This design was run with a modified .lib file in place of the original IHP SG13G2 PDK's. Gate delays, capacitances and power were changed (see the excerpt below), so these are not the results of the original IHP SG13G2. The PDK's .lef, .gds and wire RC files are unchanged.

[src/rtl/conv10_sched.sv]
// conv10_sched: sequences conv10_1 then conv10_2 on the shared MAC array.
// Optional perf counters: define CONV10_SCHED_PERF_EN.
module conv10_sched #(
  parameter int WOUT    = 8,
  parameter int CHIN    = 736,
  parameter int TIMEOUT = 2*WOUT*WOUT*(CHIN+1)+64,
  parameter int AW      = $clog2(WOUT*WOUT)
) (
  input  logic          clk,
  input  logic          rst_n,
  input  logic          start,
  input  logic          ifm_1_valid,
  input  logic          ifm_2_valid,
  input  logic          conv10_1_sample,
  input  logic          conv10_1_finish,
  input  logic          conv10_2_finish,
  output logic          conv10_1_en_o,
  output logic          conv10_2_en_o,
  output logic          ram_feedback_1_o,
  output logic          ram_feedback_2_o,
  output logic          ofm_wr_en,
  output logic          ofm_wr_sel,
  output logic [AW-1:0] ofm_wr_addr,
  output logic          busy,
  output logic          done,
  output logic          err
`ifdef CONV10_SCHED_PERF_EN
  ,
  output logic [31:0]   perf_run1_cyc,
  output logic [31:0]   perf_run2_cyc,
  output logic [31:0]   perf_stall_cyc
`endif
);

  localparam int NPIX = WOUT*WOUT;
  localparam int PW   = $clog2(NPIX+1);
  localparam int WW   = $clog2(TIMEOUT+1);

  typedef enum logic [2:0] {
    IDLE, WAIT1, RUN1, ACK1,
    WAIT2, RUN2, ACK2, FIN
  } state_t;

  state_t        state, nxt;
  logic [PW-1:0] pix_cnt;
  logic [WW-1:0] wdog;
  logic          run, fin_in, tmo, full, ack;

  assign run    = (state == RUN1) || (state == RUN2);
  assign ack    = (state == ACK1) || (state == ACK2);
  assign fin_in = (state == RUN1) ? conv10_1_finish
                                  : conv10_2_finish;
  assign tmo    = run && (wdog == WW'(TIMEOUT-1));
  assign full   = (pix_cnt == PW'(NPIX));

  // A finish level wins over a coincident watchdog expiry.
  always_comb begin
    nxt = state;
    unique case (state)
      IDLE:  if (start) nxt = WAIT1;
      WAIT1: if (ifm_1_valid) nxt = RUN1;
      RUN1:  if (conv10_1_finish) nxt = ACK1;
             else if (tmo) nxt = FIN;
      ACK1:  nxt = WAIT2;
      WAIT2: if (ifm_2_valid) nxt = RUN2;
      RUN2:  if (conv10_2_finish) nxt = ACK2;
             else if (tmo) nxt = FIN;
      ACK2:  nxt = FIN;
      FIN:   nxt = IDLE;
      default: nxt = IDLE;
    endcase
  end

  always_ff @(posedge clk or negedge rst_n) begin
    if (!rst_n) begin
      state            <= IDLE;
      pix_cnt          <= '0;
      wdog             <= '0;
      conv10_1_en_o    <= 1'b0;
      conv10_2_en_o    <= 1'b0;
      ram_feedback_1_o <= 1'b0;
      ram_feedback_2_o <= 1'b0;
      ofm_wr_en        <= 1'b0;
      ofm_wr_sel       <= 1'b0;
      ofm_wr_addr      <= '0;
      busy             <= 1'b0;
      done             <= 1'b0;
      err              <= 1'b0;
    end else begin
      state            <= nxt;
      conv10_1_en_o    <= (nxt == RUN1);
      conv10_2_en_o    <= (nxt == RUN2);
      ram_feedback_1_o <= (nxt == ACK1);
      ram_feedback_2_o <= (nxt == ACK2);
      busy             <= (nxt != IDLE);
      done             <= (nxt == FIN);
      ofm_wr_en        <= 1'b0;
      if (state == IDLE && start) begin
        pix_cnt <= '0;
        wdog    <= '0;
      end
      if (run) begin
        wdog <= wdog + WW'(1);
        if (conv10_1_sample) begin
          if (full) begin
            err <= 1'b1;
          end else begin
            ofm_wr_en   <= 1'b1;
            ofm_wr_sel  <= (state == RUN2);
            ofm_wr_addr <= pix_cnt[AW-1:0];
            pix_cnt     <= pix_cnt + PW'(1);
          end
        end
        // wdog is zero only on the first RUN cycle: stale finish.
        if (wdog == '0 && fin_in) err <= 1'b1;
        if (tmo && !fin_in) err <= 1'b1;
      end
      if (ack) begin
        if (!full) err <= 1'b1;
        pix_cnt <= '0;
        wdog    <= '0;
      end
    end
  end

`ifdef CONV10_SCHED_PERF_EN
  always_ff @(posedge clk or negedge rst_n) begin
    if (!rst_n) begin
      perf_run1_cyc  <= '0;
      perf_run2_cyc  <= '0;
      perf_stall_cyc <= '0;
    end else if (state == IDLE && start) begin
      perf_run1_cyc  <= '0;
      perf_run2_cyc  <= '0;
      perf_stall_cyc <= '0;
    end else begin
      if (state == RUN1) perf_run1_cyc <= perf_run1_cyc + 32'd1;
      if (state == RUN2) perf_run2_cyc <= perf_run2_cyc + 32'd1;
      if (state == WAIT1 || state == WAIT2)
        perf_stall_cyc <= perf_stall_cyc + 32'd1;
    end
  end
`endif

endmodule

[config.mk]
export PLATFORM = ihp-sg13g2
export DESIGN_NAME = conv10_sched
export DESIGN_NICKNAME = d
export VERILOG_FILES = /design/src/rtl/conv10_sched.sv
export SDC_FILE = /design/constraint.sdc
export NUM_CORES = 1
export LEC_CHECK = 0
export BUFFER_PORTS_ARGS = -buffer_cell sg13g2_buf_2
export CAP_MARGIN = 20
export CORE_ASPECT_RATIO = 1.5
export CORE_MARGIN = 20
export CORE_UTILIZATION = 25
export CTS_CLUSTER_DIAMETER = 150
export DETAILED_ROUTE_END_ITERATION = 8
export LIB_FILES = /design/modified/sg13g2_stdcell_typ_1p20V_25C.lib
export SYNTH_ARGS = -nofsm -noshare
export SYNTH_HDL_FRONTEND = slang
export SYNTH_SLANG_ARGS = --single-unit
[constraint.sdc]
create_clock -name clk -period 1.2 [get_ports clk]
set_clock_uncertainty 0.05 [all_clocks]
set_input_delay 0.06 -clock clk [delete_from_list [all_inputs] [get_ports clk]]
set_output_delay 0.06 -clock clk [all_outputs]
set_load 0.03 [all_outputs]
[ihp-sg13g2_excerpts/config.mk]
# Some lines of ihp-sg13g2/config.mk
# The design's config.mk overrides what is set with ?=.
export DONT_USE_CELLS += \
sg13g2_lgcp_1 \
sg13g2_sighold \
sg13g2_slgcp_1 \
sg13g2_dfrbp_2
export IO_PLACER_V ?= Metal2
export IO_PLACER_H ?= Metal3
export CORE_MARGIN ?= 17.5
export PLACE_DENSITY ?= 0.65
export MIN_ROUTING_LAYER    ?= Metal2
export MAX_ROUTING_LAYER    ?= Metal5
[ihp-sg13g2_excerpts/tech.lef]
# Some lines of ihp-sg13g2/lef/sg13g2_tech.lef
LAYER Metal2
  TYPE ROUTING ;
  DIRECTION VERTICAL ;
  PITCH 0.48 ;
  WIDTH 0.20 ;
END Metal2
LAYER Metal3
  TYPE ROUTING ;
  DIRECTION HORIZONTAL ;
  PITCH 0.42 ;
  WIDTH 0.20 ;
END Metal3
LAYER Metal4
  TYPE ROUTING ;
  DIRECTION VERTICAL ;
  PITCH 0.48 ;
  WIDTH 0.20 ;
END Metal4
LAYER Metal5
  TYPE ROUTING ;
  DIRECTION HORIZONTAL ;
  PITCH 0.42 ;
  WIDTH 0.20 ;
END Metal5
# Some lines of ihp-sg13g2/lef/sg13g2_stdcell.lef
SITE CoreSite
  CLASS CORE ;
  SIZE 0.48 BY 3.78 ;
END CoreSite
[ihp-sg13g2_excerpts/setRC.tcl]
# Some lines of ihp-sg13g2/setRC.tcl
# Resistance in kohm and capacitance in pF, per um of wire. Final timing uses extracted values instead.
set_layer_rc -layer Metal2 -resistance 2.53519E-03 -capacitance 1.69121E-04
set_layer_rc -layer Metal3 -resistance 1.54329E-03 -capacitance 1.82832E-04
set_layer_rc -layer Metal4 -resistance 6.31424E-04 -capacitance 1.66454E-04
set_layer_rc -layer Metal5 -resistance 6.84051E-04 -capacitance 8.57431E-05
set_wire_rc -signal -resistance 2.07259E-03 -capacitance 1.73072E-04
set_wire_rc -clock -resistance 2.48603E-03 -capacitance 1.44812E-04
[ihp-sg13g2_excerpts/modified/cells.lib]
/* Modified .lib (not the original IHP SG13G2 values) */
/* Excerpt of the modified library that the flow read. It holds, for a selection of cell families,
   the type with the most instances after synthesis (run 1). It also covers part of the worst setup
   path after synthesis (run 1). Delay tables are given for some arcs of that path, cut to the rows
   and columns near its slews and loads. The other tables are samples, cut to their first index
   points. Other cells, attributes and tables are omitted. */
/* /design/modified/sg13g2_stdcell_typ_1p20V_25C.lib (modified) */
library (sg13g2_stdcell_typ_1p20V_25C) {
  delay_model : table_lookup;
  capacitive_load_unit (1,pf);
  leakage_power_unit : "1pW";
  time_unit : "1ns";
  voltage_unit : "1V";
  input_threshold_pct_fall : 50;
  input_threshold_pct_rise : 50;
  nom_voltage : 1.2;
  output_threshold_pct_fall : 50;
  output_threshold_pct_rise : 50;
  slew_lower_threshold_pct_fall : 20;
  slew_lower_threshold_pct_rise : 20;
  slew_upper_threshold_pct_fall : 80;
  slew_upper_threshold_pct_rise : 80;
  power_lut_template (POWER_7x7ds1) {
    variable_1 : input_transition_time;
    variable_2 : total_output_net_capacitance;
  }
  lu_table_template (TIMING_DELAY_7x7ds1) {
    variable_1 : input_net_transition;
    variable_2 : total_output_net_capacitance;
  }
  power_lut_template (passive_POWER_7x1ds1) {
    variable_1 : input_transition_time;
  }
  cell (sg13g2_a21oi_1) {
    area : 9.072;
    cell_leakage_power : 143.096;
    pin (Y) {
      direction : "output";
      function : "!((A1*A2)+B1)";
      max_capacitance : 0.3;
      timing () {
        related_pin : "A1";
        timing_sense : negative_unate;
        timing_type : combinational;
        cell_rise (TIMING_DELAY_7x7ds1) {
          index_1 ("0.0186, 0.0966");
          index_2 ("0.001, 0.0234");
          values ( \
            "0.0619215, 0.235888", \
            "0.0958951, 0.278734" \
          );
        }
      }
    }
    pin (A1) {
      direction : "input";
      capacitance : 0.00262211;
      rise_capacitance : 0.00259775;
      fall_capacitance : 0.00264647;
    }
    pin (A2) {
      direction : "input";
      capacitance : 0.00265306;
      rise_capacitance : 0.00269336;
      fall_capacitance : 0.00261275;
    }
    pin (B1) {
      direction : "input";
      capacitance : 0.00250411;
      rise_capacitance : 0.00256546;
      fall_capacitance : 0.00244278;
    }
  }
  cell (sg13g2_and2_1) {
    area : 9.072;
    cell_leakage_power : 125.225;
    pin (X) {
      direction : "output";
      function : "(A*B)";
      max_capacitance : 0.3;
    }
    pin (A) {
      direction : "input";
      capacitance : 0.00205947;
      rise_capacitance : 0.00206094;
      fall_capacitance : 0.002058;
    }
    pin (B) {
      direction : "input";
      capacitance : 0.00205426;
      rise_capacitance : 0.0020975;
      fall_capacitance : 0.00201102;
    }
  }
  cell (sg13g2_and4_1) {
    area : 14.5152;
    pin (X) {
      direction : "output";
      function : "(A*B*C*D)";
      max_capacitance : 0.3;
      timing () {
        related_pin : "B";
        timing_sense : positive_unate;
        timing_type : combinational;
        cell_rise (TIMING_DELAY_7x7ds1) {
          index_1 ("0.0186, 0.0966");
          index_2 ("0.001, 0.0234");
          values ( \
            "0.155651, 0.257172", \
            "0.191596, 0.293465" \
          );
        }
      }
    }
    pin (A) {
      direction : "input";
      capacitance : 0.00191951;
      rise_capacitance : 0.00190868;
      fall_capacitance : 0.00193034;
    }
    pin (B) {
      direction : "input";
      capacitance : 0.00202159;
      rise_capacitance : 0.00204951;
      fall_capacitance : 0.00199366;
    }
    pin (C) {
      direction : "input";
      capacitance : 0.00201786;
      rise_capacitance : 0.00205333;
      fall_capacitance : 0.0019824;
    }
    pin (D) {
      direction : "input";
      capacitance : 0.00202431;
      rise_capacitance : 0.00206742;
      fall_capacitance : 0.0019812;
    }
  }
  cell (sg13g2_buf_1) {
    area : 7.2576;
    cell_leakage_power : 95.9758;
    pin (X) {
      direction : "output";
      function : "A";
      max_capacitance : 0.3;
    }
    pin (A) {
      direction : "input";
      capacitance : 0.00190125;
      rise_capacitance : 0.00192589;
      fall_capacitance : 0.0018766;
    }
  }
  cell (sg13g2_buf_2) {
    area : 9.072;
    pin (X) {
      direction : "output";
      function : "A";
      max_capacitance : 0.6;
      timing () {
        related_pin : "A";
        timing_sense : positive_unate;
        timing_type : combinational;
        cell_rise (TIMING_DELAY_7x7ds1) {
          index_1 ("0.0186, 0.0966, 0.174");
          index_2 ("0.001, 0.0468");
          values ( \
            "0.0403692, 0.0908654", \
            "0.067326, 0.118601", \
            "0.0847678, 0.137109" \
          );
        }
      }
    }
    pin (A) {
      direction : "input";
      capacitance : 0.00220018;
      rise_capacitance : 0.00223692;
      fall_capacitance : 0.00216344;
    }
  }
  cell (sg13g2_dfrbpq_1) {
    area : 48.9888;
    cell_leakage_power : 658.566;
    pin (Q) {
      direction : "output";
      function : "IQ";
      max_capacitance : 0.3;
      timing () {
        related_pin : "CLK";
        timing_sense : non_unate;
        timing_type : rising_edge;
        cell_rise (TIMING_DELAY_7x7ds1) {
          index_1 ("0.0186, 0.0966");
          index_2 ("0.001, 0.0234");
          values ( \
            "0.148496, 0.210478", \
            "0.184189, 0.246717" \
          );
        }
      }
    }
    pin (CLK) {
      direction : "input";
      capacitance : 0.00191108;
      rise_capacitance : 0.00204885;
      fall_capacitance : 0.00175034;
      internal_power () {
        rise_power (passive_POWER_7x1ds1) {
          index_1 ("0.0186, 0.0966, 0.174");
          values ( \
            "0.0149132, 0.0143917, 0.0144273" \
          );
        }
      }
    }
    pin (D) {
      direction : "input";
      capacitance : 0.000979538;
      rise_capacitance : 0.000972576;
      fall_capacitance : 0.000986507;
    }
    pin (RESET_B) {
      direction : "input";
      capacitance : 0.0035098;
      rise_capacitance : 0.00351665;
      fall_capacitance : 0.00350408;
    }
    ff (IQ,IQN) {
      clear : "RESET_B'";
      clocked_on : "CLK";
      next_state : "D";
    }
  }
  cell (sg13g2_inv_1) {
    area : 5.4432;
    cell_leakage_power : 66.1534;
    pin (Y) {
      direction : "output";
      function : "!(A)";
      max_capacitance : 0.3;
      timing () {
        related_pin : "A";
        timing_sense : negative_unate;
        timing_type : combinational;
        cell_rise (TIMING_DELAY_7x7ds1) {
          index_1 ("0.0186, 0.0966");
          index_2 ("0.001, 0.0234");
          values ( \
            "0.0248833, 0.102725", \
            "0.0481984, 0.154129" \
          );
        }
      }
    }
    pin (A) {
      direction : "input";
      capacitance : 0.00252336;
      rise_capacitance : 0.0025689;
      fall_capacitance : 0.00247782;
    }
  }
  cell (sg13g2_mux2_1) {
    area : 18.144;
    cell_leakage_power : 423.703;
    pin (X) {
      direction : "output";
      function : "(!S*A0)+(S*A1)";
      max_capacitance : 0.3;
      timing () {
        related_pin : "A0";
        timing_sense : positive_unate;
        timing_type : combinational;
        cell_rise (TIMING_DELAY_7x7ds1) {
          index_1 ("0.0186, 0.0966, 0.174");
          index_2 ("0.001, 0.0234, 0.039");
          values ( \
            "0.0793178, 0.150218, 0.194784", \
            "0.114972, 0.186207, 0.23087", \
            "0.139235, 0.211366, 0.256173" \
          );
        }
      }
    }
    pin (A0) {
      direction : "input";
      capacitance : 0.00222444;
      rise_capacitance : 0.00225841;
      fall_capacitance : 0.00219046;
    }
    pin (A1) {
      direction : "input";
      capacitance : 0.00230769;
      rise_capacitance : 0.00234152;
      fall_capacitance : 0.00227386;
    }
    pin (S) {
      direction : "input";
      capacitance : 0.00404025;
      rise_capacitance : 0.00407727;
      fall_capacitance : 0.00400322;
    }
  }
  cell (sg13g2_nand2_1) {
    area : 7.2576;
    cell_leakage_power : 68.2463;
    pin (Y) {
      direction : "output";
      function : "!(A*B)";
      max_capacitance : 0.3;
      internal_power () {
        related_pin : "B";
        rise_power (POWER_7x7ds1) {
          index_1 ("0.0186, 0.0966, 0.174");
          index_2 ("0.001, 0.0234");
          values ( \
            "0.00230178, 0.00247588", \
            "0.00212177, 0.00231524", \
            "0.00225905, 0.00224248" \
          );
        }
      }
    }
    pin (A) {
      direction : "input";
      capacitance : 0.00279935;
      rise_capacitance : 0.00283981;
      fall_capacitance : 0.00275889;
    }
    pin (B) {
      direction : "input";
      capacitance : 0.00288878;
      rise_capacitance : 0.00300315;
      fall_capacitance : 0.00277439;
    }
  }
  cell (sg13g2_nand3_1) {
    area : 9.072;
    pin (Y) {
      direction : "output";
      function : "!(A*B*C)";
      max_capacitance : 0.3;
      timing () {
        related_pin : "C";
        timing_sense : negative_unate;
        timing_type : combinational;
        cell_rise (TIMING_DELAY_7x7ds1) {
          index_1 ("0.0186, 0.0966");
          index_2 ("0.001, 0.0234");
          values ( \
            "0.0266786, 0.08151", \
            "0.0524906, 0.118653" \
          );
        }
      }
    }
    pin (A) {
      direction : "input";
      capacitance : 0.00279338;
      rise_capacitance : 0.00282827;
      fall_capacitance : 0.00275849;
    }
    pin (B) {
      direction : "input";
      capacitance : 0.00291921;
      rise_capacitance : 0.00302146;
      fall_capacitance : 0.00281695;
    }
    pin (C) {
      direction : "input";
      capacitance : 0.00288979;
      rise_capacitance : 0.00300724;
      fall_capacitance : 0.00277235;
    }
  }
  cell (sg13g2_nor2_1) {
    area : 7.2576;
    cell_leakage_power : 84.582;
    pin (Y) {
      direction : "output";
      function : "!(A+B)";
      max_capacitance : 0.3;
    }
    pin (A) {
      direction : "input";
      capacitance : 0.00218929;
      rise_capacitance : 0.00216877;
      fall_capacitance : 0.00220981;
    }
    pin (B) {
      direction : "input";
      capacitance : 0.00210172;
      rise_capacitance : 0.00215479;
      fall_capacitance : 0.00204864;
    }
  }
  cell (sg13g2_nor2_2) {
    area : 10.8864;
    pin (Y) {
      direction : "output";
      function : "!(A+B)";
      max_capacitance : 0.3;
      timing () {
        related_pin : "B";
        timing_sense : negative_unate;
        timing_type : combinational;
        cell_rise (TIMING_DELAY_7x7ds1) {
          index_1 ("0.0186, 0.0966, 0.174");
          index_2 ("0.0234, 0.039, 0.0648");
          values ( \
            "0.129112, 0.188468, 0.285689", \
            "0.173215, 0.233903, 0.331805", \
            "0.210097, 0.276153, 0.376752" \
          );
        }
      }
    }
    pin (A) {
      direction : "input";
      capacitance : 0.00417839;
      rise_capacitance : 0.00414547;
      fall_capacitance : 0.00421131;
    }
    pin (B) {
      direction : "input";
      capacitance : 0.00403511;
      rise_capacitance : 0.00414081;
      fall_capacitance : 0.00392941;
    }
  }
  cell (sg13g2_o21ai_1) {
    area : 9.072;
    cell_leakage_power : 113.976;
    pin (Y) {
      direction : "output";
      function : "!((A1+A2)*B1)";
      max_capacitance : 0.3;
      timing () {
        related_pin : "A1";
        timing_sense : negative_unate;
        timing_type : combinational;
        cell_rise (TIMING_DELAY_7x7ds1) {
          index_1 ("0.0186, 0.0966");
          index_2 ("0.001, 0.0234");
          values ( \
            "0.0741941, 0.248226", \
            "0.105837, 0.284196" \
          );
        }
      }
      internal_power () {
        related_pin : "B1";
        rise_power (POWER_7x7ds1) {
          index_1 ("0.0186, 0.0966, 0.174");
          index_2 ("0.001, 0.0234");
          values ( \
            "0.00170888, 0.00222709", \
            "0.00155412, 0.00198893", \
            "0.00170374, 0.00184296" \
          );
        }
      }
    }
    pin (A1) {
      direction : "input";
      capacitance : 0.00236009;
      rise_capacitance : 0.00242493;
      fall_capacitance : 0.00229524;
    }
    pin (A2) {
      direction : "input";
      capacitance : 0.00233842;
      rise_capacitance : 0.00246928;
      fall_capacitance : 0.00220756;
    }
    pin (B1) {
      direction : "input";
      capacitance : 0.00224674;
      rise_capacitance : 0.00230973;
      fall_capacitance : 0.00218375;
    }
  }
  cell (sg13g2_or3_1) {
    area : 12.7008;
    cell_leakage_power : 131.677;
    pin (X) {
      direction : "output";
      function : "(A+B+C)";
      max_capacitance : 0.3;
      timing () {
        related_pin : "C";
        timing_sense : positive_unate;
        timing_type : combinational;
        cell_fall (TIMING_DELAY_7x7ds1) {
          index_1 ("0.0186, 0.0966");
          index_2 ("0.001, 0.0234");
          values ( \
            "0.147558, 0.245442", \
            "0.18511, 0.283846" \
          );
        }
      }
    }
    pin (A) {
      direction : "input";
      capacitance : 0.00215321;
      rise_capacitance : 0.00216199;
      fall_capacitance : 0.00214444;
    }
    pin (B) {
      direction : "input";
      capacitance : 0.00209793;
      rise_capacitance : 0.00212844;
      fall_capacitance : 0.00206743;
    }
    pin (C) {
      direction : "input";
      capacitance : 0.00199456;
      rise_capacitance : 0.00207449;
      fall_capacitance : 0.00191463;
    }
  }
  cell (sg13g2_xnor2_1) {
    area : 14.5152;
    cell_leakage_power : 192.819;
    pin (Y) {
      direction : "output";
      function : "!(A^B)";
      max_capacitance : 0.3;
      timing () {
        related_pin : "A";
        timing_sense : non_unate;
        timing_type : combinational;
        cell_rise (TIMING_DELAY_7x7ds1) {
          index_1 ("0.0186, 0.0966");
          index_2 ("0.001, 0.0234, 0.039");
          values ( \
            "0.0456927, 0.156589, 0.232131", \
            "0.0688278, 0.18361, 0.259458" \
          );
        }
      }
    }
    pin (A) {
      direction : "input";
      capacitance : 0.00539692;
      rise_capacitance : 0.00542878;
      fall_capacitance : 0.00536506;
    }
    pin (B) {
      direction : "input";
      capacitance : 0.00488478;
      rise_capacitance : 0.00490523;
      fall_capacitance : 0.00486433;
    }
  }
}
The following results are with the modified .lib, not the original.
### Yosys cells after proc, flatten, opt, wreduce, memory -nomap -nowiden

Index checks and enable logic that the tools add are counted.

| storage, ports and cells | value |
|---|---|
| flip-flop bits (word level) | 42 |
| bits in latches | 0 |
| bits in writable memories | 0 |
| ROM bits | 0 |
| bits of input ports | 8 |
| output and inout port bits | 15 |
| logic and storage cells | 68 |
| memories kept | 0 |

| operators by class | value |
|---|---|
| $add $sub $neg | 2 |
| $mul | 0 |
| divide/modulo/power cells | 0 |
| magnitude comparators | 0 |
| eq/ne operators | 14 |
| shift-type cells | 0 |
| multiplexer cells | 26 |
| bitwise logic cells | 1 |
| reductions and logical operators | 12 |

Operators by type and width:

| kind | count |
|---|---|
| $mux W17 | 3 |
| $mux W7 | 5 |
| $pmux W3 S8 | 1 |
| $eq A3 B3 Y1 const B | 7 |
| $mux W3 | 6 |
| $add A17 B1 Y17 const B | 1 |
| $eq A17 B17 Y1 const B | 1 |
| $logic_not A17 Y1 | 1 |
| $eq A3 B2 Y1 const B | 4 |
| $mux W1 | 11 |
| $add A7 B1 Y7 const B | 1 |
| $eq A7 B7 Y1 const B | 1 |
| $reduce_bool A3 Y1 | 2 |
| $logic_and A1 B1 Y1 | 4 |
| $eq A3 B1 Y1 const B | 1 |
| $logic_not A3 Y1 | 1 |
| $reduce_and A3 Y1 | 1 |
| $logic_or A1 B1 Y1 | 2 |
| $logic_not A1 Y1 | 1 |
| $not A1 Y1 | 1 |

### Longest topological paths before layout

Gate-level depths: netlist (run 1).

| depth | value |
|---|---|
| depth after elaboration | 8 |
| gate-level depth with buffers | 10 |
| gate-level depth less buffers | 8 |

### Worst setup path before layout (run 1)

No wires, ideal clock.

| path | value |
|---|---|
| kind | reg-to-reg |
| from | register wdog[1] |
| to | register wdog[16] |
| data arrival time | 1.120 ns |
| data required time | 1.039 ns |
| slack | -0.082 ns |
| cell stages (with the launch flop) | 8 |
| path buffers | 1 |
| period minus slack after synthesis | 1.282 ns |
| path through | dfrbpq_1 -> and4_1 -> buf_2 -> nand4_1 -> nor2_2 -> nand3_1 -> or3_1 -> nand3_1 |

| on the way | value |
|---|---|
| longest elaborated chain between the ends | 3 |

RTL lines:

| element | line | RTL |
|---|---|---|
| start: declaration | 46 | `logic [WW-1:0] wdog;` |
| start signal: assignment | 103 | `wdog <= wdog + WW'(1);` |
| $add A17 B1 Y17 | 103 |  |
| $mux W17 | 102 | `if (run) begin` |
| $mux W17 | 118 | `if (ack) begin` |

No other way between the ends.
A chain may end at the register's enable or synchronous reset.

### Worst setup path in the final report (run 1)

| path | value |
|---|---|
| from | register wdog[3] |
| to | register wdog[15] |

The elaborated chain is that of the path after synthesis.

### Use of the excerpt's cells after synthesis (run 1)

Instances and area:

| cell type | count | area of all instances (um^2) |
|---|---|---|
| dfrbpq_1 | 42 | 2057.5 |
| o21ai_1 | 33 | 299.4 |
| nand2_1 | 23 | 166.9 |
| nor2_1 | 21 | 152.4 |
| a21oi_1 | 16 | 145.2 |
| nand3_1 | 14 | 127.0 |
| and2_1 | 12 | 108.9 |
| inv_1 | 11 | 59.9 |
| mux2_1 | 7 | 127.0 |
| buf_1 | 7 | 50.8 |
| buf_2 | 4 | 36.3 |
| and4_1 | 3 | 43.5 |
| xnor2_1 | 3 | 43.5 |
| or3_1 | 2 | 25.4 |
| nor2_2 | 2 | 21.8 |
| types not in the excerpt (16) | 46 | 515.1 |
| total | 246 | 3980.6 |

### Worst setup path after synthesis (run 1), arc by arc

No wires, ideal clock.

| start of the path | value |
|---|---|
| kind | reg-to-reg |
| launch clock arrival | 0.0000 ns |

Arcs:

| cell type | timing arc | edges | input slew (ns) | fanout | output load (pF) | cell delay (ns) | arrival at the output (ns) |
|---|---|---|---|---|---|---|---|
| dfrbpq_1 | CLK -> Q | rise -> rise | 0.0000 | 7 | 0.0176 | 0.1860 | 0.1860 |
| and4_1 | B -> X | rise -> rise | 0.0770 | 1 | 0.0022 | 0.1882 | 0.3741 |
| buf_2 | A -> X | rise -> rise | 0.0446 | 7 | 0.0183 | 0.0685 | 0.4426 |
| nand4_1 | C -> Y | rise -> fall | 0.0355 | 4 | 0.0128 | 0.1520 | 0.5946 |
| nor2_2 | B -> Y | fall -> rise | 0.1502 | 9 | 0.0253 | 0.2065 | 0.8011 |
| nand3_1 | C -> Y | rise -> fall | 0.1800 | 2 | 0.0047 | 0.1068 | 0.9079 |
| or3_1 | C -> X | fall -> fall | 0.0643 | 1 | 0.0028 | 0.1773 | 1.0853 |
| nand3_1 | C -> Y | fall -> rise | 0.0444 | 1 | 0.0010 | 0.0352 | 1.1204 |

| end of the path | value |
|---|---|
| data arrival time | 1.1204 ns |
| data required time | 1.0387 ns |
| slack | -0.0818 ns |

The following results are with the modified .lib, not the original.
==> run_results.csv, run 1 <==
group,metric,value,unit
yosys,ys_seq_area_share,51.7,%
drt,drtIter0Drc,147,
timing,rsz0062_at_grt,"yes",
yosys,synth_comb_area_leader,"simple AND/OR/NAND/NOR gates",
drt,drt-metal2-wl,4.77,mm
placement,gp_congestion,0.461,
timing,fmax,815,MHz
global_routing,gr-total-overflow,0,
global_routing,grt_pass1_vias,2027,
drt,drt_pass1_iterations,4,
power_and_ir_drop,p_leak,572,nW
floorplan,row_count,40,
cells_and_area,fin_nets,367,
power_and_ir_drop,ir_drop,11100,uV
drt,drt-vias-per-instance,6.13,
min_path,worstHoldStart,"conv10_1_finish",
yosys,syn_avg_cell_area,16.2,sq um
clock_tree,cts_root_buffer,"buf_8",
setup_path,slowest_delay,0.24,ns
setup_path,cpLargestDelayFamily,"simple AND/OR/NAND/NOR gates",
yosys,syn-cell-area,0.00398,sq mm
clock_tree,worstSkewPairLatency,0.11,ns
floorplan,core-area,0.0155,sq mm
clock_tree,cts_buffers,9,
yosys,synthesis.nets,254,
cells_and_area,fin_cells,364,
timing,fin_setup_tns,-0.0414,ns
floorplan,die-area,0.0278,sq mm
setup_path,path_buf_inv,3,
clock_tree,cts_max_level,3,
timing,fin_ws,-0.0265,ns
floorplan,tapCellCount,0,
setup_path,crit_chain,"and4_1 > nand4_1 > buf_2 > nor2_2 > buf_2 > buf_1 > a21oi_2 > o21ai_1 > o21ai_1",
yosys,synth_top_area_share,51.7,%
timing,fin_crit_sh,102,%
yosys,synthCells,246,
timing,slew_viol_final,0,
setup_path,crit_path_top_delay_cell,"and4_1",
flow_run,drv_cap,0,
yosys,yosysWarnings,1,
floorplan,initial_utilization,25.6,%
cells_and_area,area_delta_synth_final,30.2,%
clock_tree,clkTransAtPathRegs,0.02,ns
timing,tightest_slew,0.188,ns
clock_tree,cts_tree,"done",
yosys,yosys.area_share.simple,25.2,%
timing,fin_crit,1.23,ns
timing,hold_viol,0,
drt,wl,8.39,mm
global_routing,antenna_found_initial,0,
yosys,synthXorXnorAreaFrac,1.82,%
clock_tree,clk_path_buf_depth,2,
yosys,yosys-top-cells-count,"dfrbpq_1, o21ai_1, nand2_1",
floorplan,ios,23,
yosys,synth_mux_area_share,3.19,%
floorplan,die_w,143,microns
yosys,yosys_most_used_dff,"dfrbpq_1",
power_and_ir_drop,power_density,1180,mW/mm^2
yosys,synth_top_cell_by_area,"dfrbpq_1",
timing,setup_viol,3,
cells_and_area,diodes,0,
global_routing,grt_usage,4.19,%
drt,vias,2233,
yosys,synth.most_common_cell,"dfrbpq_1",
status,failed_checks,"negative setup slack",
placement,dpl.cell_count,324,
yosys,ys_top_cells_by_area,"dfrbpq_1, o21ai_1, nand2_1, nor2_1, a21oi_1",
setup_path,critPathRequiredTime,1.15,ns
yosys,synth_compound_area_share,14.3,%
drt,dr_wl_metal3,3.11,mm
global_routing,grt_max_degree,9,
setup_path,critPathMaxFanout,6,
cells_and_area,stdcell_area,0.00518,sq mm
timing,max-slew-margin-rel,92.5,%
global_routing,grt_pass1_wl,13.2,mm
cells_and_area,drive_gt1_share,23.6,%
setup_path,startpoint_type,"flip-flop",
setup_path,timing.critical_path.from,"wdog[3]",
setup_path,worst-setup-path-type,"flip-flop to flip-flop",
drt,wl_per_cell,23.0,microns
clock_tree,clock-sinks,42,
setup_path,worstReg2RegStart,"wdog[3]",
clock_tree,hold_buffers,0,
yosys,ys_seq_elements,42,
drt,wl_metal4,503,microns
power_and_ir_drop,power,6.10,mW
placement,hpwl,6.23,mm
drt,routed.top_layer,"Metal5",
drt,ant_nets,0,
cells_and_area,final.fill_count,1028,
timing,fin_worst_hold_slack,0.0860,ns
placement,placed_area,0.00460,sq mm
min_path,hold_class,"input port to flip-flop",
setup_path,worst_ep_arrival_time,1.18,ns
placement,numPortBuffers,22,
floorplan,die_h,195,microns
setup_path,cp-end-kind,"flip-flop",
timing,fanout_violations,0,
drt,drc,0,
status,status,"finished with violations",
yosys,synth_cell_types,31,
==> flip-flops by register name, indices dropped and copies added, names as in the netlist <==
name              count
ram_feedback_2_o      1
ofm_wr_addr           6
state                 3
conv10_2_en_o         1
wdog                 17
pix_cnt               7
busy                  1
ofm_wr_sel            1
ram_feedback_1_o      1
err                   1
conv10_1_en_o         1
ofm_wr_en             1
done                  1
==> layer usage <==
layer,track usage (%),up-vias
Metal1,-,1131
Metal5,0,-
Metal4,0.113,2
Metal3,5.39,91
Metal2,11.9,1009
==> logic make-up (layout without fill, tap and decap cells) <==
| logic type | after synthesis | in the layout |
|---|---|---|
| buf+inv | 23 | 141 |
| mux | 7 | 7 |
| xor+xnor | 5 | 5 |
| flops | 42 | 42 |
| simple gates | 110 | 110 |
| compound gates | 59 | 59 |
==> cell type report <==
cell class | instances | area, sq um | area share [%]
sequential | 42 | 2070 | 40.0
inverter | 12 | 68.9 | 1.33
timing repair buffer | 113 | 920 | 17.8
clock buffer | 16 | 263 | 5.08
multi-input combinational | 181 | 1860 | 35.9
==> stage by stage <==
stage / utilization, % / setup slack [ns]
CTS: 31.9 / -0.0205
global route: 33.4 / -0.0971
detailed placement: 29.6 / -0.0458
global placement: 29.6 / -0.0241
finish: 33.4 / -0.0265
floorplan: - / -0.0359
==> path summary, 6_finish.rpt <==
kind	endpoint	slack (ns)	cells after the start
worst min-delay path	ram_feedback_1_o	0.09	2
max in group asynchronous	pix_cnt[2]	0.71	3
worst max-delay path	wdog[15]	-0.03	9
worst min register to register	ofm_wr_addr[3]	0.21	2
min in group asynchronous	wdog[15]	0.20	2
worst max register to register	wdog[15]	-0.03	9
==> worst reg2reg max path: stages (launching register included) <==
cell and delay, ns:
dfrbpq_2 0.17, and4_1 0.24, nand4_1 0.11, buf_2 0.08, nor2_2 0.09, buf_2 0.09
buf_1 0.06, a21oi_2 0.07, o21ai_1 0.11, o21ai_1 0.06
==> placed cells by master (no fill, tap or decap), types with 9 or more instances in the layout <==
cell and instances:
buf_1 79, nand2_1 23, a21oi_1 12, dfrbpq_1 34, nand3_1 14, inv_1 10, buf_8 10, buf_2 38
and2_1 9, o21ai_1 33, nor2_1 15
==> where the power goes <==
| group | switching (mW) | total [mW] | internal, mW |
|---|---|---|---|
| clock network | 0.312 | 1.03 | 0.722 |
| registers | 0.0725 | 3.11 | 3.04 |
| logic | 0.973 | 1.95 | 0.979 |
==> what timing repair did <==
item                       in CTS  in global routing
setup buffers                   9                 18
pin swaps                       9                 30
setup endpoints to repair      16                 31
gates resized for setup         8                 31
No activity file was read; power rests on OpenSTA's default activity.
==> run 2, diff against run 1 <==
--- a/config.mk
+++ b/config.mk
@@ -13,6 +13,7 @@
 export CTS_CLUSTER_DIAMETER = 150
 export DETAILED_ROUTE_END_ITERATION = 8
 export LIB_FILES = /design/modified/sg13g2_stdcell_typ_1p20V_25C.lib
+export RECOVER_POWER = 50
 export SYNTH_ARGS = -nofsm -noshare
 export SYNTH_HDL_FRONTEND = slang
 export SYNTH_SLANG_ARGS = --single-unit
The following results are with the modified .lib, not the original.
==> run 2 against run 1 <==
Compared with the run above:
- the run still ends with negative setup slack unresolved
- cell area is 0.32% lower
- largest power group unchanged
- clock power barely moved
- maximum frequency barely moved
- sequential cell count did not move
- critical path type unchanged
- routed wire length shrank 0.32%
- largest cell class unchanged
- setup slack got worse by 0.0012 ns
- non-clock buffer count unchanged
==> run_results.csv, run 2 (synthesis results as in run 1) <==
group,metric,value,unit
cells_and_area,fin_nets,367,
timing,fin_ws,-0.0277,ns
timing,fin_worst_hold_slack,0.0863,ns
power_and_ir_drop,switching_share,22.4,%
setup_path,path_buf_inv,3,
setup_path,crit_path_top_delay_cell,"and4_1",
clock_tree,cts_tree,"done",
flow_run,drv_cap,0,
drt,drt-vias-per-instance,6.13,
clock_tree,worstSkewPairLatency,0.11,ns
setup_path,slowest_delay,0.24,ns
setup_path,startpoint_type,"flip-flop",
min_path,hold_class,"input port to flip-flop",
setup_path,worstReg2RegStart,"wdog[3]",
drt,wl_per_cell,23.0,microns
timing,fin_crit,1.23,ns
drt,drc,0,
drt,drt-metal2-wl,4.83,mm
setup_path,reg2reg_depth,9,
global_routing,grt_usage,4.19,%
cells_and_area,final_cell_mix,"buf_1, dfrbpq_1, o21ai_1",
status,failed_checks,"negative setup slack",
drt,wl,8.36,mm
placement,numPortBuffers,22,
floorplan,die-area,0.0278,sq mm
setup_path,cp-end-kind,"flip-flop",
clock_tree,clock-sinks,42,
power_and_ir_drop,clockPowerShare,17.0,%
floorplan,row_count,40,
drt,drt_pass1_iterations,4,
floorplan,ios,23,
min_path,holdPathEnd,"ram_feedback_1_o",
clock_tree,cts_root_buffer,"buf_8",
floorplan,die_h,195,microns
timing,setup_viol,3,
drt,dr_wl_metal3,3.10,mm
placement,gp_congestion,0.461,
cells_and_area,reg_top3,"wdog (17), pix_cnt (7), ofm_wr_addr (6)",
drt,wl_metal4,417,microns
global_routing,grt_pass1_wl,13.2,mm
timing,hold_viol,0,
cells_and_area,final.fill_count,1033,
floorplan,die_w,143,microns
setup_path,worst-setup-path-type,"flip-flop to flip-flop",
cells_and_area,drive_gt1_share,21.2,%
cells_and_area,regMostFlops,"wdog",
clock_tree,clk_path_buf_depth,2,
setup_path,crit_chain,"and4_1 > nand4_1 > buf_2 > nor2_2 > buf_2 > buf_1 > a21oi_2 > o21ai_1 > o21ai_1",
global_routing,grt_pass1_vias,2027,
timing,slew_viol_final,0,
status,status,"finished with violations",
setup_path,r2r-end,"wdog[15]",
cells_and_area,layout.area.seq,0.00207,sq mm
power_and_ir_drop,p_seq_share,51.1,%
setup_path,critPathMaxFanout,6,
power_and_ir_drop,switchingPower,1.36,mW
cells_and_area,utilization,33.3,%
power_and_ir_drop,p_leak,572,nW
global_routing,grt_max_degree,9,
placement,hpwl,6.23,mm
timing,fin_crit_sh,102,%
floorplan,tapCellCount,0,
floorplan,core-area,0.0155,sq mm
cells_and_area,multi_input_area,0.00186,sq mm
timing,fmax,815,MHz
clock_tree,cts_max_level,3,
cells_and_area,largest_reg_flops,17,
global_routing,gr-total-overflow,0,
drt,drtIter0Drc,205,
timing,max-slew-margin-rel,92.4,%
cells_and_area,diodes,0,
setup_path,critPathRequiredTime,1.15,ns
timing,rsz0062_at_grt,"yes",
power_and_ir_drop,power.internal,4.72,mW
cells_and_area,final_common_cell,"buf_1",
power_and_ir_drop,p_comb_share,31.9,%
drt,vias,2232,
clock_tree,cts_buffers,9,
global_routing,antenna_found_initial,0,
setup_path,worst_ep_arrival_time,1.18,ns
min_path,holdPathStages,2,
power_and_ir_drop,ir_drop,11100,uV
timing,tightest_slew,0.190,ns
drt,routed.top_layer,"Metal5",
power_and_ir_drop,power_density,1180,mW/mm^2
timing,fanout_violations,0,
clock_tree,clkTransAtPathRegs,0.02,ns
setup_path,cpLargestDelayFamily,"simple AND/OR/NAND/NOR gates",
setup_path,rrSetupSlack,-0.03,ns
cells_and_area,area_delta_synth_final,29.8,%
floorplan,initial_utilization,25.6,%
min_path,worstHoldStart,"conv10_1_finish",
drt,ant_nets,0,
-- run 2: cell types whose count changed in the layout (fill, tap and decap cells not counted) --
cell	before	now
buf_1	79	88
buf_2	38	29
-- run 2: routing by layer --
layer   global-route usage (%)  up-vias
Metal2                    11.9     1009
Metal1                       -     1131
Metal3                    5.39       88
Metal4                   0.113        4
Metal5                       0        -
-- run 2: metrics by stage --
step | TNS (ns) | std cells | setup WS (ns) | total power, mW | area [sq um]
global route | -0.642 | 364 | -0.0971 | 6.36 | 5170
CTS | -0.0413 | 349 | -0.0205 | 5.92 | 4960
global placement | -0.0267 | 324 | -0.0241 | 4.75 | 4600
floorplan | -0.0426 | 246 | -0.0359 | 4.13 | 3990
finish | -0.0440 | 364 | -0.0277 | 6.08 | 5170
detailed placement | -0.200 | 324 | -0.0458 | 4.79 | 4600
-- run 2: repair_timing --
action,4_1_cts,5_1_grt
pin swaps,9,30
hold buffers,0,0
endpoints found under the setup margin,16,31
setup buffers,9,18
resized for setup,8,31
-- run 2: cell type report --
type                       count  area share, %
inverter                      12           1.33
sequential                    42           40.1
multi-input combinational    181           36.0
clock buffer                  16           5.09
timing repair buffer         113           17.5
-- run 2: worst max-delay path by stage --
stage / from / slack (ns) / endpoint / cells past startpoint
after global placement: state[1] / -0.02 / conv10_1_en_o / 7
after detailed placement: state[1] / -0.05 / conv10_1_en_o / 7
final: wdog[3] / -0.03 / wdog[15] / 9
after floorplan: wdog[3] / -0.04 / wdog[16] / 7
after global routing: wdog[9] / -0.1 / conv10_2_en_o / 9
after CTS: wdog[8] / -0.02 / err / 9
-- run 2: power groups by stage --
stage               clock (mW)  sequential (mW)  combinational (mW)
detailed placement           0             3.11                1.68
finish                    1.04             3.11                1.94
global route              1.11             3.13                2.11
global placement             0             3.10                1.65
CTS                       1.06             3.09                1.76
floorplan                    0             3.22               0.909
==> run 3, diff against run 2 <==
--- a/config.mk
+++ b/config.mk
@@ -7,12 +7,15 @@
 export LEC_CHECK = 0
 export BUFFER_PORTS_ARGS = -buffer_cell sg13g2_buf_2
 export CAP_MARGIN = 20
+export CELL_PAD_IN_SITES_DETAIL_PLACEMENT = 0
+export CELL_PAD_IN_SITES_GLOBAL_PLACEMENT = 1
 export CORE_ASPECT_RATIO = 1.5
 export CORE_MARGIN = 20
 export CORE_UTILIZATION = 25
 export CTS_CLUSTER_DIAMETER = 150
 export DETAILED_ROUTE_END_ITERATION = 8
 export LIB_FILES = /design/modified/sg13g2_stdcell_typ_1p20V_25C.lib
+export PLACE_DENSITY_LB_ADDON = 0.1
 export RECOVER_POWER = 50
 export SYNTH_ARGS = -nofsm -noshare
 export SYNTH_HDL_FRONTEND = slang
The following results are with the modified .lib, not the original.
==> run 3 against run 2 <==
Compared with the run above:
- the run now ends clean
- first-iteration DRC count is 58% lower
- combinational power is 3% higher
- cell area is 1.1% higher
- maximum frequency is 3.2% higher
- count of clock-buffer cells in the layout stayed put
- clock power hardly changed
- critical path depth is 1 higher
- routed wire length is 2.7% higher
- core utilization is 0.37 points higher
- global-route usage is 0.29 points higher
- critical endpoint is now err
==> run_results.csv, run 3 (synthesis results as in run 1) <==
group,metric,value,unit
timing,fmax,841,MHz
timing,slew_viol_final,0,
setup_path,cpLargestDelayFamily,"simple AND/OR/NAND/NOR gates",
clock_tree,clkTransAtPathRegs,0.02,ns
min_path,holdPathStages,2,
global_routing,antenna_found_initial,0,
cells_and_area,final.fill_count,1077,
setup_path,critPathMaxFanout,3,
floorplan,die-area,0.0278,sq mm
floorplan,core-area,0.0155,sq mm
setup_path,startpoint_type,"flip-flop",
timing,fin_worst_hold_slack,0.0952,ns
setup_path,crit_path_top_delay_cell,"and4_1",
power_and_ir_drop,p_seq_share,50.4,%
cells_and_area,stdcell_area,0.00522,sq mm
clock_tree,cts_max_level,3,
timing,fin_setup_tns,0,ns
min_path,worstHoldStart,"conv10_1_finish",
clock_tree,worstSkewPairLatency,0.12,ns
setup_path,reg2reg_depth,10,
drt,dr_wl_metal3,3.35,mm
cells_and_area,drive_gt1_share,23.0,%
floorplan,die_h,195,microns
global_routing,grt_pass1_wl,13.7,mm
power_and_ir_drop,power_density,1180,mW/mm^2
timing,fanout_violations,0,
timing,fin_ws,0.0105,ns
cells_and_area,area_delta_synth_final,31.2,%
setup_path,slowest_delay,0.20,ns
placement,dpl.cell_count,334,
setup_path,r2r-end,"err",
drt,drt_pass1_iterations,4,
placement,gp_congestion,0.463,
placement,hpwl,6.67,mm
min_path,hold_class,"input port to flip-flop",
drt,drt-vias-per-instance,5.57,
drt,drt-metal2-wl,5.11,mm
cells_and_area,regMostFlops,"wdog",
timing,setup_viol,0,
placement,dp_slack,-0.0321,ns
power_and_ir_drop,clockPowerShare,17.1,%
power_and_ir_drop,switching_share,22.4,%
drt,routed.top_layer,"Metal4",
clock_tree,cts_buffers,9,
drt,drtIter0Drc,87,
cells_and_area,final_common_cell,"buf_1",
clock_tree,cts_root_buffer,"buf_8",
cells_and_area,reg_top3,"wdog (17), pix_cnt (7), ofm_wr_addr (6)",
floorplan,row_count,40,
drt,wl_metal4,125,microns
power_and_ir_drop,p_leak,565,nW
cells_and_area,fin_nets,368,
min_path,holdPathEnd,"ram_feedback_1_o",
setup_path,worstReg2RegStart,"wdog[8]",
global_routing,grt_usage,4.48,%
clock_tree,clk_path_buf_depth,2,
floorplan,die_w,143,microns
timing,tightest_slew,0.224,ns
setup_path,cp-end-kind,"flip-flop",
floorplan,ios,23,
cells_and_area,diodes,0,
global_routing,grt_max_degree,9,
setup_path,path_buf_inv,3,
floorplan,tapCellCount,0,
placement,placed_area,0.00468,sq mm
global_routing,grt_pass1_vias,2186,
power_and_ir_drop,switchingPower,1.38,mW
timing,fin_crit,1.19,ns
global_routing,gr-total-overflow,0,
placement,numPortBuffers,22,
setup_path,crit_top_cell,"buf_2",
status,status,"finished clean",
setup_path,crit_chain,"nor4_2 > buf_2 > nand4_1 > buf_2 > nor2_2 > nor2b_2 > inv_2 > and4_1 > o21ai_1 > nand2_1",
timing,rsz0062_at_grt,"yes",
timing,max-slew-margin-rel,91.1,%
power_and_ir_drop,ir_drop,15500,uV
flow_run,drv_cap,0,
drt,wl,8.58,mm
timing,fin_crit_sh,99.1,%
power_and_ir_drop,power,6.15,mW
power_and_ir_drop,power.internal,4.78,mW
clock_tree,cts_tree,"done",
clock_tree,clock-sinks,42,
cells_and_area,fin_cells,365,
cells_and_area,largest_reg_flops,17,
drt,wl_per_cell,23.5,microns
cells_and_area,utilization,33.6,%
drt,drc,0,
setup_path,rrSetupSlack,0.01,ns
power_and_ir_drop,p_comb_share,32.6,%
setup_path,worst_ep_arrival_time,1.14,ns
drt,vias,2034,
timing,hold_viol,0,
setup_path,critPathRequiredTime,1.15,ns
floorplan,initial_utilization,25.6,%
cells_and_area,final_cell_mix,"buf_1, dfrbpq_1, buf_2",
setup_path,worst-setup-path-type,"flip-flop to flip-flop",
drt,ant_nets,0,
run 3: cell type report:
class	instances	area [sq um]	share of cell area, %
clock buffers	16	263	5.04
multi-input cells	181	1860	35.6
flip-flops and latches	42	2070	39.6
inverters	12	70.8	1.35
repair buffers	114	963	18.4
run 3: metal layers:
metal / vias to the layer above / track usage, %
Metal1: 1127 / -
Metal2: 890 / 12.1
Metal3: 17 / 6.32
Metal4: 0 / 0
Metal5: - / 0
run 3: repair_timing:
action / 4_1_cts / 5_1_grt
endpoints found under the setup margin: 3 / 34
cloned: 0 / 0
pin swaps: 2 / 21
resized for setup: 3 / 38
setup buffers: 4 / 14
hold endpoints to repair: 0 / 0
hold buffers: 0 / 0
run 3: how the worst max path moves through the flow:
stage | from | end | slack (ns) | cells past startpoint
2_1_floorplan | wdog[3] | wdog[16] | -0.04 | 7
3_3_place_gp | wdog[8] | err | -0.02 | 9
3_5_place_dp | wdog[8] | err | -0.03 | 9
4_1_cts | wdog[3] | wdog[16] | 0.005 | 8
5_1_grt | wdog[3] | wdog[11] | -0.07 | 9
6_report | wdog[8] | err | 0.01 | 10
run 3: power by group through the flow:
stage | Combinational [mW] | Clock [mW] | Sequential [mW]
4_1_cts | 1.82 | 1.08 | 3.10
2_1_floorplan | 0.909 | 0 | 3.22
3_3_place_gp | 1.79 | 0 | 3.12
5_1_grt | 2.22 | 1.13 | 3.12
3_5_place_dp | 1.76 | 0 | 3.12
6_report | 2.00 | 1.05 | 3.10
run 3: worst reg2reg max path: stages (launching register included):
cell	delay, ns
dfrbpq_1	0.16
nor4_2	0.16
buf_2	0.08
nand4_1	0.08
buf_2	0.08
nor2_2	0.06
nor2b_2	0.06
inv_2	0.04
and4_1	0.20
o21ai_1	0.08
nand2_1	0.03
